File: src/rtl/mseq_pkg.sv
// Shared types and constants for the microcode next-state sequencer:
// next-state actions, condition selects, fixed states and the opcode decode table.
package mseq_pkg;

    typedef enum logic [2:0] {
        NS_ENCODE = 3'b000,
        NS_FETCH  = 3'b001,
        NS_INCR   = 3'b010,
        NS_JUMP   = 3'b011,
        NS_CJUMP  = 3'b100,
        NS_WAIT   = 3'b101,
        NS_CALL   = 3'b110,
        NS_RETURN = 3'b111
    } ns_sel_e;

    typedef enum logic [1:0] {
        CS_TRUE = 2'b00,
        CS_Z    = 2'b01,
        CS_N    = 2'b10,
        CS_C    = 2'b11
    } cond_sel_e;

    localparam logic [9:0] FETCH_STATE = 10'h001;
    localparam logic [9:0] ERROR_STATE = 10'h3FF;

    // Bit 10 marks a mapped opcode; bits 9:0 hold its entry state.
    localparam logic [10:0] ENC_TABLE [64] = '{
        1:       {1'b1, 10'h00A},
        2:       {1'b1, 10'h020},
        3:       {1'b1, 10'h030},
        16:      {1'b1, 10'h100},
        63:      {1'b1, 10'h200},
        default: {1'b0, 10'h000}
    };

    function automatic logic [9:0] enc_lookup(input logic [5:0] op);
        logic [10:0] entry;
        entry = ENC_TABLE[op];
        if (entry[10]) begin
            enc_lookup = entry[9:0];
        end else begin
            enc_lookup = FETCH_STATE;
        end
    endfunction

endpackage

File: src/rtl/next_state_sequencer_return_stack.sv
// LIFO of microcode return addresses; push/pop are ignored when full/empty.
module return_stack
    import mseq_pkg::*;
#(
    parameter int DATA_W = 10,
    parameter int DEPTH  = 4
) (
    input  logic              clk,
    input  logic              reset_n,
    input  logic              push,
    input  logic              pop,
    input  logic [DATA_W-1:0] push_data,
    output logic [DATA_W-1:0] top_data,
    output logic              full,
    output logic              empty,
    output logic [2:0]        level
);

    localparam int PTR_W = (DEPTH > 1) ? $clog2(DEPTH) : 1;

    logic [DATA_W-1:0] mem_q [DEPTH];
    logic [2:0]        level_q;
    logic [2:0]        level_d;
    logic [PTR_W-1:0]  wr_ptr_s;
    logic [PTR_W-1:0]  rd_ptr_s;

    assign wr_ptr_s = PTR_W'(level_q);
    assign rd_ptr_s = PTR_W'(level_q - 3'd1);
    assign full     = (level_q == 3'(DEPTH));
    assign empty    = (level_q == 3'd0);
    assign top_data = mem_q[rd_ptr_s];
    assign level    = level_q;

    // Occupancy update from guarded push/pop requests.
    always_comb begin
        level_d = level_q;
        if (push && !full) begin
            level_d = level_q + 3'd1;
        end else if (pop && !empty) begin
            level_d = level_q - 3'd1;
        end else begin
            level_d = level_q;
        end
    end

    // Storage and occupancy registers.
    always_ff @(posedge clk or negedge reset_n) begin
        if (!reset_n) begin
            level_q <= 3'd0;
            for (int i = 0; i < DEPTH; i++) begin
                mem_q[i] <= '0;
            end
        end else begin
            level_q <= level_d;
            if (push && !full) begin
                mem_q[wr_ptr_s] <= push_data;
            end
        end
    end

endmodule

File: src/rtl/next_state_sequencer.sv
// Microcode next-state sequencer with return stack.
// Define MOC_TIMEOUT_EN to add the memory-operation-complete wait watchdog.
module next_state_sequencer
    import mseq_pkg::*;
#(
    parameter int STATE_W     = 10,
    parameter int STACK_DEPTH = 4,
    parameter int MOC_TIMEOUT = 255
) (
    input  logic               clk,
    input  logic               reset_n,
    input  logic [2:0]         ns_sel,
    input  logic [STATE_W-1:0] cr,
    input  logic               inv,
    input  logic [1:0]         cond_sel,
    input  logic [5:0]         ir_op,
    input  logic               moc,
    input  logic               flag_z,
    input  logic               flag_n,
    input  logic               flag_c,
    output logic [STATE_W-1:0] next_state,
    output logic               bus_error,
    output logic               stack_err,
    output logic [2:0]         stack_level
);

    logic [STATE_W-1:0] state_q;
    logic [STATE_W-1:0] state_d;
    logic [STATE_W-1:0] inc_s;
    logic [STATE_W-1:0] err_state_s;
    logic               sel_cond_s;
    logic               cond_s;
    logic               timeout_s;
    logic               stack_err_q;
    logic               stack_err_d;
    logic               push_s;
    logic               pop_s;
    logic               stk_full_s;
    logic               stk_empty_s;
    logic [STATE_W-1:0] stk_top_s;

    assign inc_s       = state_q + STATE_W'(1);
    assign err_state_s = STATE_W'(ERROR_STATE);

    // Condition multiplexer.
    always_comb begin
        sel_cond_s = 1'b0;
        case (cond_sel_e'(cond_sel))
            CS_TRUE: sel_cond_s = 1'b1;
            CS_Z:    sel_cond_s = flag_z;
            CS_N:    sel_cond_s = flag_n;
            CS_C:    sel_cond_s = flag_c;
            default: sel_cond_s = 1'b0;
        endcase
    end

    assign cond_s = sel_cond_s ^ inv;

    // Next-state selection and stack requests for the current control word.
    always_comb begin
        state_d     = state_q;
        push_s      = 1'b0;
        pop_s       = 1'b0;
        stack_err_d = stack_err_q;
        case (ns_sel_e'(ns_sel))
            NS_ENCODE: state_d = STATE_W'(enc_lookup(ir_op));
            NS_FETCH:  state_d = STATE_W'(FETCH_STATE);
            NS_INCR:   state_d = inc_s;
            NS_JUMP:   state_d = cr;
            NS_CJUMP: begin
                if (cond_s) begin
                    state_d = cr;
                end else begin
                    state_d = inc_s;
                end
            end
            NS_WAIT: begin
                // moc takes priority over a watchdog expiry in the same cycle.
                if (moc) begin
                    state_d = inc_s;
                end else if (timeout_s) begin
                    state_d = err_state_s;
                end else begin
                    state_d = state_q;
                end
            end
            NS_CALL: begin
                if (stk_full_s) begin
                    state_d     = err_state_s;
                    stack_err_d = 1'b1;
                end else begin
                    push_s  = 1'b1;
                    state_d = cr;
                end
            end
            NS_RETURN: begin
                if (stk_empty_s) begin
                    state_d     = err_state_s;
                    stack_err_d = 1'b1;
                end else begin
                    pop_s   = 1'b1;
                    state_d = stk_top_s;
                end
            end
            default: state_d = state_q;
        endcase
    end

    // State address and sticky stack error registers.
    always_ff @(posedge clk or negedge reset_n) begin
        if (!reset_n) begin
            state_q     <= '0;
            stack_err_q <= 1'b0;
        end else begin
            state_q     <= state_d;
            stack_err_q <= stack_err_d;
        end
    end

`ifdef MOC_TIMEOUT_EN
    localparam int CNT_W = $clog2(MOC_TIMEOUT + 1);

    logic [CNT_W-1:0] wait_cnt_q;
    logic [CNT_W-1:0] wait_cnt_d;
    logic             bus_error_q;
    logic             bus_error_d;
    logic             waiting_s;

    assign waiting_s = (ns_sel == NS_WAIT) && !moc;
    assign timeout_s = waiting_s && (wait_cnt_q == CNT_W'(MOC_TIMEOUT - 1));

    // Wait counter advances only while stalled; expiry restarts it.
    always_comb begin
        wait_cnt_d  = '0;
        bus_error_d = bus_error_q | timeout_s;
        if (waiting_s && !timeout_s) begin
            wait_cnt_d = wait_cnt_q + CNT_W'(1);
        end else begin
            wait_cnt_d = '0;
        end
    end

    // Watchdog counter and sticky bus error registers.
    always_ff @(posedge clk or negedge reset_n) begin
        if (!reset_n) begin
            wait_cnt_q  <= '0;
            bus_error_q <= 1'b0;
        end else begin
            wait_cnt_q  <= wait_cnt_d;
            bus_error_q <= bus_error_d;
        end
    end

    assign bus_error = bus_error_q;
`else
    assign timeout_s = 1'b0;
    assign bus_error = 1'b0;
`endif

    return_stack #(
        .DATA_W (STATE_W),
        .DEPTH  (STACK_DEPTH)
    ) u_return_stack (
        .clk       (clk),
        .reset_n   (reset_n),
        .push      (push_s),
        .pop       (pop_s),
        .push_data (inc_s),
        .top_data  (stk_top_s),
        .full      (stk_full_s),
        .empty     (stk_empty_s),
        .level     (stack_level)
    );

    assign next_state = state_q;
    assign stack_err  = stack_err_q;

endmodule

File: config.mk
export PLATFORM = asap7
export DESIGN_NAME = next_state_sequencer
export DESIGN_NICKNAME = d
export VERILOG_FILES = /design/src/rtl/mseq_pkg.sv /design/src/rtl/next_state_sequencer_return_stack.sv /design/src/rtl/next_state_sequencer.sv
export SDC_FILE = /design/constraint.sdc
export NUM_CORES = 1
export LEC_CHECK = 0
export BUFFER_PORTS_ARGS = -buffer_cell BUFx4_ASAP7_75t_R
export CORE_MARGIN = 1.2
export CORE_UTILIZATION = 42
export CORNER = WC
export CTS_CLUSTER_DIAMETER = 40
export DETAILED_ROUTE_END_ITERATION = 16
export GPL_TIMING_DRIVEN = 0
export PLACE_DENSITY_LB_ADDON = 0.2
export SETUP_SLACK_MARGIN = 30.0
export SLEW_MARGIN = 0
export SYNTH_ARGS = -nofsm -noshare
export SYNTH_HDL_FRONTEND = slang
export SYNTH_HIERARCHICAL = 1
export SYNTH_MINIMUM_KEEP_SIZE = 0
export SYNTH_SLANG_ARGS = --single-unit
File: constraint.sdc
# times in ps, capacitances in fF
create_clock -name clk -period 610 [get_ports clk]
set_input_delay 61 -clock clk [delete_from_list [all_inputs] [get_ports clk]]
set_output_delay 61 -clock clk [all_outputs]
set_load 1 [all_outputs]
==> key figures, run 1 <==
Outcome
  – Status: finished clean

Die
  – Starting Density: 43.3%
  – Core area: 125 µm²
  – Chip height: 13.7 µm
  – Ports: 43
  – Rows: 41
  – Die Wd: 13.7 µm
  – Die Area: 189 µm²

Routing
  – First DRT Iteration DRCs: 114
  – M4 wire len: 111 µm
  – Vias/cell: 7.20
  – Via Count: 4,327
  – WL M3: 665 µm
  – DRT Pass-1 Iters: 4
  – Antenna viol nets, final: 0
  – Drt total wl: 1310 µm
  – WL/cell: 2.18 µm
  – DRT M2 WL: 496 µm
  – DRC: 0

Synthesis
  – Distinct cells, synth: 39
  – Avg Synthesized Cell Area: 0.129 µm²
  – Largest cells by area after synthesis: DFFASRHQNx1 38%, AO21x1 7.1%, OA21x2 6.6%
  – Seq/Total Area, Yosys: 37.9%
  – Synthesized cell area: 54.1 µm²
  – Flop and latch count out of synthesis: 54
  – Synth top area share: 37.9%
  – Largest area contributor in the netlist: DFFASRHQNx1
  – Ys Warns: 33
  – Syn Inst Count: 419

Critical path
  – Path depth of the worst reg2reg path: 12
  – RR Startpoint: u_return_stack/level[1]
  – CP max FO: 10
  – Reg-to-reg endpoint: u_return_stack/mem_q[4]
  – WS Path Type: flip-flop to flip-flop
  – Worst Path Required: 669 ps
  – R2R Setup Slk: 46 ps
  – Critical path capture point type: flip-flop
  – CP arrival: 623 ps
  – CP Launch Type: flip-flop

Clock tree
  – CTS clock-pin slew for the worst setup and hold paths: 48 ps
  – Num CTS Buffers: 5
  – CTS tree: done
  – Root buffer cell: BUFx4
  – CTS Hold Bufs: 0
  – Postcts setup bufs: 0
  – Post-CTS resize count: 1
  – Clock sink total: 54
  – Skew-Pair Late Insertion Delay: 87 ps
  – Clock Path Buffers: 2
  – H-Tree Depth: 2

Layout
  – Ant diodes: 0
  – Share of layout cells above drive strength 1: 36.4%
  – Final #Nets: 546
  – Syn-to-layout area delta: 17.9%
  – Filler Cell Count: 687

STA
  – Max Fclk: 1770 MHz
  – Skew final: 7.65 ps
  – RSZ-0062 raised after global routing: no
  – Setup TNS: 0 ps
  – Setup violators final: 0
  – Hold Vio Cnt, Final: 0
  – Final Critical Period: 564 ps
  – Slew @ Worst Pin: 203 ps
  – Period utilisation layout: 92.5%
  – Final Max Tran Viols: 0
  – Relative slew slack: 36.6%

GRT
  – Number of global-route vias before repair: 3,928
  – GR Util All Layers: 8.36%
  – Grt total ovfl: 0
  – First-pass GRT wire length: 2040 µm
  – Largest net degree at the start of global routing: 55

Worst hold path
  – Hold crit path type: primary input to asynchronous set/reset pin

Pwr
  – LEAKAGE: 650 nW
  – Peak VDD IR: 3530 µV
  – Pwr Total: 0.000441 W
  – Pwr dens: 6920 mW/mm²

Placement
  – RD Place Congestion: 0.586
  – I/O Buffers: 40
  – Detailed Place HPWL: 969 µm

Run
  – Maxcap violations: 0
## layer usage
metal	track usage [%]	vias up	part of all wire [%]
M1	-	1582	-
M2	19.2	2432	38
M3	17.6	279	51
M4	1.76	34	8.5
M5	2.01	0	2.7
M6	0	0	0
M7	0	-	0
## metrics by stage
stage | cell area, µm² | setup slack (ps) | instances | hold slack (ps) | util, %
after floorplan | 56.4 | 80.4 | 471 | 32.8 | -
after global placement | 62.8 | 29.6 | 593 | 99.8 | 50.3
after detailed placement | 62.8 | 29.9 | 593 | 100 | 50.3
after CTS | 63.7 | 30.1 | 601 | 7.56 | 51.0
after global routing | 63.7 | 34.0 | 601 | 3.92 | 51.0
final | 63.7 | 45.8 | 601 | 0.680 | 51.0
## placed cells by master (no fill, tap or decap), types with 12 or more instances in the layout
master | netlist | routed
NAND2x1 | 17 | 17
AND2x2 | 16 | 16
BUFx2 | 19 | 17
OA21x2 | 35 | 35
AO21x2 | 19 | 19
TIEHIx1 | 2 | 54
OR3x1 | 15 | 15
NOR2x1 | 22 | 22
AND3x1 | 12 | 12
AO21x1 | 44 | 44
OR4x1 | 15 | 15
AND4x1 | 24 | 24
DFFASRHQNx1 | 54 | 54
INVx1 | 56 | 56
OA211x2 | 12 | 12
BUFx4 | 1 | 46
## report_power, final
part / total (W) / switching (W) / leakage (nW) / internal [W]
Combinational: 0.000243 / 0.000117 / 512 / 0.000125
Clock: 0.0000438 / 0.0000267 / 13.7 / 0.0000171
Sequential: 0.000154 / 0.0000238 / 124 / 0.000130
Total: 0.000441 / 0.000168 / 650 / 0.000273
## synthesized netlist by cell type (all sizes together)
| master | count |
|---|---|
| AND5 | 1 |
| DFFASRHQN | 54 |
| OAI21 | 5 |
| TIELO | 1 |
| NOR3 | 1 |
| OA22 | 4 |
| OR2 | 5 |
| AO31 | 4 |
| BUF | 32 |
| XNOR2 | 7 |
| OR4 | 16 |
| AOI221 | 1 |
| OA21 | 35 |
| XOR2 | 1 |
| AO221 | 2 |
| NOR2 | 22 |
| AND4 | 24 |
| OA211 | 12 |
| INV | 60 |
| OR3 | 15 |
| NAND2 | 17 |
| AO211 | 1 |
| AO22 | 3 |
| AO21 | 63 |
| AO32 | 1 |
| AND2 | 16 |
| AND3 | 12 |
| AOI211 | 1 |
| TIEHI | 2 |
| AO222 | 1 |
## worst max-delay path, cell delays in order (launching register included)
cell,delay [ps]
DFFASRHQNx1,94
BUFx6f,36
BUFx12f,30
BUFx2,48
AND3x1,63
BUFx6f,43
INVx1,13
AND2x2,31
BUFx4f,35
INVx2,19
BUFx2,50
OR4x1,36
OA21x2,32
## area by class of cell
| cell class | count | area, µm² | area share, % |
|---|---|---|---|
| inverters | 60 | 2.68 | 4.21 |
| flip-flops and latches | 54 | 20.5 | 32.1 |
| repair buffers | 40 | 4.08 | 6.40 |
| well taps | 82 | 2.39 | 3.75 |
| plain buffers | 32 | 3.15 | 4.94 |
| tie cells | 55 | 2.41 | 3.77 |
| clock buffers | 6 | 0.685 | 1.08 |
| multi-input cells | 270 | 27.7 | 43.5 |
| clock inverters | 2 | 0.146 | 0.229 |
## how the worst max path moves through the flow
stage | cells past startpoint | slack (ps) | from | to
6_report | 12 | 46 | u_return_stack/level[1] | u_return_stack/mem_q[4]
5_1_grt | 12 | 34 | u_return_stack/level[1] | u_return_stack/mem_q[4]
4_1_cts | 12 | 30 | u_return_stack/level[1] | u_return_stack/mem_q[4]
3_5_place_dp | 11 | 30 | u_return_stack/level[1] | u_return_stack/mem_q[33]
3_3_place_gp | 11 | 30 | u_return_stack/level[1] | u_return_stack/mem_q[35]
2_1_floorplan | 11 | 80 | u_return_stack/level[1] | u_return_stack/mem_q[30]
## state kept, by name, summed over array words and instances (netlist names)
name,flops
next_state,10
stack_err,1
u_return_stack/level,3
u_return_stack/mem_q,40
## kinds of logic after synthesis
kind of cell              Yosys count  share of synthesized area [%]
AOI/OAI and AO/OA                 133                           26.7
DFF                                54                           37.9
buffers and inverters              92                           10.6
other                               3                          0.243
and+or+nand+nor                   129                           22.2
xor gates and xnor gates            8                           2.40
No activity file was read; power rests on OpenSTA's default activity.
==> inputs of run 2 (changes only) <==
--- a/config.mk
+++ b/config.mk
@@ -6,8 +6,10 @@
 export NUM_CORES = 1
 export LEC_CHECK = 0
 export BUFFER_PORTS_ARGS = -buffer_cell BUFx4_ASAP7_75t_R
+export CELL_PAD_IN_SITES_DETAIL_PLACEMENT = 1
+export CELL_PAD_IN_SITES_GLOBAL_PLACEMENT = 2
 export CORE_MARGIN = 1.2
-export CORE_UTILIZATION = 42
+export CORE_UTILIZATION = 39
 export CORNER = WC
 export CTS_CLUSTER_DIAMETER = 40
 export DETAILED_ROUTE_END_ITERATION = 16
==> key figures, run 2 (synthesized netlist as in run 1, its figures left out) <==
Outcome
  – Status: finished clean (unchanged)

Die
  – Die Area: 201 µm² (was 189 µm²)
  – Chip height: 14.2 µm (was 13.7 µm)
  – Ports: 43 (unchanged)
  – Starting Density: 39.7% (was 43.3%)
  – Core area: 136 µm² (was 125 µm²)
  – Die Wd: 14.2 µm (was 13.7 µm)
  – Rows: 43 (was 41)

Critical path
  – CP arrival: 646 ps (was 623 ps)
  – Crit path buffers/inverters: 7 (was 8)
  – CP max FO: 10 (unchanged)
  – CP cell instances: BUFx6f > BUFx12f > BUFx3 > AND3x1 > BUFx4f > INVx1 > AND2x2 > BUFx4f > AND4x1 > BUFx6f > NOR2x1 > AO21x2 (was BUFx6f > BUFx12f > BUFx2 > AND3x1 > BUFx6f > INVx1 > AND2x2 > BUFx4f > INVx2 > BUFx2 > OR4x1 > OA21x2)
  – Critical path capture point type: flip-flop (unchanged)
  – CP Launch Type: flip-flop (unchanged)
  – Worst path max stage delay: 101 ps (was 94 ps)
  – Crit path max-delay family: buffers and inverters (unchanged)
  – Worst Path Required: 695 ps (was 669 ps)
  – CP max-delay cell: DFFASRHQNx1 (unchanged)
  – WS Path Type: flip-flop to flip-flop (unchanged)

STA
  – Relative slew slack: 38.3% (was 36.6%)
  – Skew final: 6.77 ps (was 7.65 ps)
  – Final Critical Period: 562 ps (was 564 ps)
  – RSZ-0062 raised after global routing: no (unchanged)
  – Setup violators final: 0 (unchanged)
  – Slew @ Worst Pin: 198 ps (was 203 ps)
  – Final Max Tran Viols: 0 (unchanged)
  – Hold Vio Cnt, Final: 0 (unchanged)
  – Setup TNS: 0 ps (unchanged)
  – Period utilisation layout: 92.1% (was 92.5%)
  – Max Fclk: 1780 MHz (was 1770 MHz)

GRT
  – Number of global-route vias before repair: 3,926 (was 3,928)
  – GR Util All Layers: 8.64% (was 8.36%)
  – Largest net degree at the start of global routing: 55 (unchanged)
  – Grt total ovfl: 0 (unchanged)
  – First-pass GRT wire length: 2130 µm (was 2040 µm)

Clock tree
  – CTS Hold Bufs: 0 (unchanged)
  – Skew-Pair Late Insertion Delay: 88 ps (was 87 ps)
  – Num CTS Buffers: 5 (unchanged)
  – CTS clock-pin slew for the worst setup and hold paths: 46 ps (was 48 ps)
  – Clock Path Buffers: 2 (unchanged)
  – Postcts setup bufs: 0 (unchanged)
  – H-Tree Depth: 2 (unchanged)
  – Root buffer cell: BUFx4 (unchanged)
  – Clock sink total: 54 (unchanged)
  – CTS tree: done (unchanged)

Routing
  – DRT Pass-1 Iters: 3 (was 4)
  – WL M3: 659 µm (was 665 µm)
  – DRT M2 WL: 597 µm (was 496 µm)
  – DRC: 0 (unchanged)
  – Via Count: 4,221 (was 4,327)
  – Vias/cell: 6.98 (was 7.20)
  – First DRT Iteration DRCs: 118 (was 114)
  – M4 wire len: 106 µm (was 111 µm)
  – WL/cell: 2.31 µm (was 2.18 µm)
  – Drt total wl: 1400 µm (was 1310 µm)
  – Antenna viol nets, final: 0 (unchanged)

Layout
  – Reg with most FFs: u_return_stack/mem_q (unchanged)
  – Filler Cell Count: 941 (was 687)
  – Most common cell after layout, fill and taps aside: INVx1 (unchanged)
  – Area of the multi-input gates: 27.7 µm² (unchanged)
  – Final #Nets: 546 (unchanged)
  – Share of layout cells above drive strength 1: 36.4% (unchanged)
  – Syn-to-layout area delta: 18.0% (was 17.9%)
  – Max reg flops: 40 (unchanged)
  – Sequential cell area: 20.5 µm² (unchanged)
  – Most frequent cells in the layout: 56 x INVx1, 54 x DFFASRHQNx1, 54 x TIEHIx1 (unchanged)
  – Ant diodes: 0 (unchanged)

Pwr
  – Pwr dens: 6900 mW/mm² (was 6920 mW/mm²)
  – LEAKAGE: 650 nW (about the same)
  – Peak VDD IR: 1740 µV (was 3530 µV)
  – Pwr Total: 0.000440 W (was 0.000441 W)

Run
  – Maxcap violations: 0 (unchanged)

Placement
  – I/O Buffers: 40 (unchanged)
  – RD Place Congestion: 0.572 (was 0.586)
  – Detailed Place HPWL: 1050 µm (was 969 µm)

Worst hold path
  – Hold crit path type: primary input to asynchronous set/reset pin (unchanged)
-- run 2: cell types whose count changed in the layout (fill, tap and decap cells not counted), sizes merged --
cell,delta
BUF,+1
INV,-1
-- run 2: what timing repair did --
item / 4_1_cts / 5_1_grt
resized for setup: 2 / 4
hold endpoints to repair: 0 / 0
setup endpoints to repair: 27 / 30
-- run 2: metrics by stage --
step | hold slack, ps | worst slack, ps | cells | area, µm² | util [%]
floorplan | 32.8 | 80.4 | 471 | 56.4 | -
global placement | 98.3 | 25.2 | 597 | 62.9 | 46.3
detailed placement | 101 | 21.9 | 597 | 62.9 | 46.3
CTS | 8.82 | 39.0 | 605 | 63.7 | 46.8
global route | 3.23 | 30.1 | 605 | 63.8 | 46.9
finish | 4.11 | 48.2 | 605 | 63.8 | 46.9
-- run 2: power breakdown --
part           switching [W]  total [W]  internal (W)  leakage, nW
clock              0.0000263  0.0000410     0.0000147         11.2
sequential         0.0000239   0.000154      0.000131          124
combinational       0.000119   0.000245      0.000126          514
total               0.000169   0.000440      0.000271          650
-- run 2: routing by layer --
| layer | part of all wire (%) | GRT usage [%] | up-vias |
|---|---|---|---|
| M2 | 43 | 21.6 | 2411 |
| M7 | 0 | 0 | - |
| M6 | 0 | 0 | 0 |
| M3 | 47 | 16.6 | 191 |
| M4 | 7.6 | 2.29 | 37 |
| M5 | 2.6 | 1.59 | 0 |
| M1 | - | - | 1582 |
-- run 2: final timing paths --
check                      cells after the start                     from  slack [ps]                  endpoint
min in group clk                               2                    cr[1]          26             next_state[1]
min                                            1                  reset_n           4  u_return_stack/mem_q[39]
max reg2reg                                   12  u_return_stack/level[1]          48  u_return_stack/mem_q[32]
max                                           12  u_return_stack/level[1]          48  u_return_stack/mem_q[32]
min reg2reg                                    2                stack_err         100                 stack_err
max in group asynchronous                      1                  reset_n         548   u_return_stack/mem_q[7]
-- run 2: area by class of cell --
class	instances	share of cell area, %
Multi-Input combinational cell	270	43.5
Sequential cell	54	32.1
Timing Repair Buffer	40	6.40
Buffer	32	5.03
Inverter	60	4.20
Tap cell	86	3.93
Tie cell	55	3.77
Clock buffer	7	1.03
Clock inverter	1	0.114
-- run 2: worst reg2reg max path, stage delays in order (launching register included) --
cell	delay, ps
DFFASRHQNx1	101
BUFx6f	40
BUFx12f	32
BUFx3	44
AND3x1	41
BUFx4f	43
INVx1	16
AND2x2	30
BUFx4f	35
AND4x1	68
BUFx6f	46
NOR2x1	23
AO21x2	40
==> inputs of run 3 (changes only) <==
--- a/config.mk
+++ b/config.mk
@@ -14,7 +14,7 @@
 export CTS_CLUSTER_DIAMETER = 40
 export DETAILED_ROUTE_END_ITERATION = 16
 export GPL_TIMING_DRIVEN = 0
-export PLACE_DENSITY_LB_ADDON = 0.2
+export PLACE_DENSITY_LB_ADDON = 0.1
 export SETUP_SLACK_MARGIN = 30.0
 export SLEW_MARGIN = 0
 export SYNTH_ARGS = -nofsm -noshare
==> key figures, run 3 (synthesized netlist as in run 1, its figures left out) <==
Outcome
  – Status: finished clean (unchanged)

GRT
  – GR Util All Layers: 9.18% (was 8.64%)
  – Number of global-route vias before repair: 4,110 (was 3,926)
  – Global-route track usage on M2: 22.5% (was 21.6%)
  – Largest net degree at the start of global routing: 55 (unchanged)
  – Grt M3 use: 18.2% (was 16.6%)
  – Grt total ovfl: 0 (unchanged)
  – GR peak layer: M2 (unchanged)
  – M4 Use GR: 2.09% (was 2.29%)
  – First-pass GRT wire length: 2260 µm (was 2130 µm)

Placement
  – Detailed Place HPWL: 1070 µm (was 1050 µm)
  – Pre-CTS WS: 18.9 ps (was 21.9 ps)
  – RD Place Congestion: 0.574 (was 0.572)
  – I/O Buffers: 40 (unchanged)

STA
  – Final Critical Period: 564 ps (was 562 ps)
  – Slew @ Worst Pin: 205 ps (was 198 ps)
  – Max Fclk: 1770 MHz (was 1780 MHz)
  – Hold Vio Cnt, Final: 0 (unchanged)
  – Final Max Tran Viols: 0 (unchanged)
  – RSZ-0062 raised after global routing: no (unchanged)
  – Skew final: 7.96 ps (was 6.77 ps)
  – Setup violators final: 0 (unchanged)
  – PnR worst setup slack: 46.4 ps (was 48.2 ps)
  – Setup TNS: 0 ps (unchanged)
  – Relative slew slack: 35.9% (was 38.3%)
  – Period utilisation layout: 92.4% (was 92.1%)

Layout
  – Max reg flops: 40 (unchanged)
  – Most frequent cells in the layout: 56 x INVx1, 54 x DFFASRHQNx1, 54 x TIEHIx1 (unchanged)
  – Share of layout cells above drive strength 1: 37.0% (was 36.4%)
  – Sequential cell area: 20.5 µm² (unchanged)
  – Ant diodes: 0 (unchanged)
  – Most common cell after layout, fill and taps aside: INVx1 (unchanged)
  – Filler Cell Count: 931 (was 941)
  – Final #Nets: 548 (was 546)
  – Area of the multi-input gates: 27.8 µm² (was 27.7 µm²)
  – Syn-to-layout area delta: 18.8% (was 18.0%)
  – Reg with most FFs: u_return_stack/mem_q (unchanged)

Routing
  – WL/cell: 2.42 µm (was 2.31 µm)
  – DRT Pass-1 Iters: 3 (unchanged)
  – Vias/cell: 7.07 (was 6.98)
  – First DRT Iteration DRCs: 102 (was 118)
  – DRC: 0 (unchanged)
  – Antenna viol nets, final: 0 (unchanged)
  – Via Count: 4,293 (was 4,221)
  – Drt total wl: 1470 µm (was 1400 µm)

Critical path
  – R2R Setup Slk: 46 ps (was 48 ps)
  – WS Path Type: flip-flop to flip-flop (unchanged)
  – CP max FO: 10 (unchanged)
  – Reg-to-reg endpoint: u_return_stack/mem_q[30] (was u_return_stack/mem_q[32])
  – Worst Path Required: 703 ps (was 695 ps)
  – Path depth of the worst reg2reg path: 12 (unchanged)
  – RR Startpoint: u_return_stack/level[1] (unchanged)
  – CP arrival: 657 ps (was 646 ps)
  – Setup crit end: u_return_stack/mem_q[30] (was u_return_stack/mem_q[32])
  – Crit path launch: u_return_stack/level[1] (unchanged)
  – Critical path capture point type: flip-flop (unchanged)
  – CP Launch Type: flip-flop (unchanged)

Pwr
  – Clock power frac: 10.1% (was 9.3%)
  – Gate power share: 55.3% (was 55.6%)
  – Pwr dens: 6950 mW/mm² (was 6900 mW/mm²)
  – Switching power: 0.000175 W (was 0.000169 W)
  – Net Sw Frac: 39.2% (was 38.3%)
  – Sequential share of power: 34.7% (was 35.1%)
  – LEAKAGE: 655 nW (was 650 nW)
  – Internal power: 0.000271 W (about the same)
  – Peak VDD IR: 1870 µV (was 1740 µV)

Clock tree
  – CTS clock-pin slew for the worst setup and hold paths: 52 ps (was 46 ps)
  – Clock sink total: 54 (unchanged)
  – H-Tree Depth: 2 (unchanged)
  – CTS tree: done (unchanged)
  – Clock Path Buffers: 2 (unchanged)
  – Num CTS Buffers: 5 (unchanged)
  – Skew-Pair Late Insertion Delay: 92 ps (was 88 ps)
  – Root buffer cell: BUFx4 (unchanged)
  – CTS Hold Bufs: 0 (unchanged)

Die
  – Die Wd: 14.2 µm (unchanged)
  – Chip height: 14.2 µm (unchanged)
  – Rows: 43 (unchanged)
  – Starting Density: 39.7% (unchanged)
  – Ports: 43 (unchanged)
  – Core area: 136 µm² (unchanged)
  – Die Area: 201 µm² (unchanged)

Run
  – Maxcap violations: 0 (unchanged)

Worst hold path
  – Hold crit path type: primary input to asynchronous set/reset pin (unchanged)
## run 3: changes by cell type in the layout (fill, tap and decap cells not counted), sizes merged
| cell | previous run | this run |
|---|---|---|
| CKINVDC | 0 | 1 |
| INV | 61 | 62 |
## run 3: layout make-up
class                           count  area share (%)
Clock buffer                        5           0.794
Tap cell                           86            3.90
Sequential cell                    54            31.9
Tie cell                           55            3.74
Inverter                           60            4.18
Timing Repair Buffer               42            6.58
Multi-Input combinational cell    270            43.2
Buffer                             32            4.95
Clock inverter                      3           0.772
## run 3: per-stage QoR
step / power [W] / hold WS, ps / utilization, % / cells / instance area (µm²)
6_report: 0.000447 / 3.59 / 47.2 / 607 / 64.2
5_1_grt: 0.000466 / 3.59 / 47.2 / 607 / 64.2
4_1_cts: 0.000446 / 4.00 / 47.1 / 605 / 64.0
3_5_place_dp: 0.000401 / 101 / 46.3 / 597 / 62.9
3_3_place_gp: 0.000399 / 98.9 / 46.3 / 597 / 62.9
2_1_floorplan: 0.000346 / 32.8 / - / 471 / 56.4
## run 3: how the worst min path moves through the flow
stage                    from            end  slack (ps)  cells past startpoint
global route          reset_n      stack_err           4                      1
finish                reset_n      stack_err           4                      1
CTS                   reset_n      stack_err           4                      1
floorplan             reset_n  next_state[0]          33                      0
detailed placement  stack_err      stack_err         101                      2
global placement    stack_err      stack_err          99                      2
## run 3: repair_timing
action / in CTS / in global routing
gates resized for setup: 3 / 4
setup buffers: 0 / 1
endpoints found under the setup margin: 25 / 30
pin swaps: 0 / 0
cloned: 0 / 1
## run 3: critical path: stages (launching register included)
cell and delay [ps]:
DFFASRHQNx1 101, BUFx6f 40, BUFx12f 31, BUFx3 41, AND3x2 38, BUFx3 43, INVx1 17, AND2x2 30
BUFx4f 36, AND4x2 68, BUFx2 53, NOR2x1 22, AO21x2 40
## run 3: power groups by stage
stage	clock, W	combinational (W)	sequential (W)
after floorplan	0	0.000192	0.000153
after global placement	0	0.000242	0.000157
after detailed placement	0	0.000243	0.000158
after CTS	0.0000453	0.000245	0.000155
after global routing	0.0000484	0.000260	0.000157
final	0.0000450	0.000247	0.000155
## run 3: per-layer routing
| metal | share of wire [%] | wire, µm |
|---|---|---|
| M3 | 48 | 709 |
| M2 | 42 | 616 |
| M6 | 0 | 0 |
| M5 | 2.2 | 32 |
| M7 | 0 | 0 |
| M4 | 7.3 | 107 |
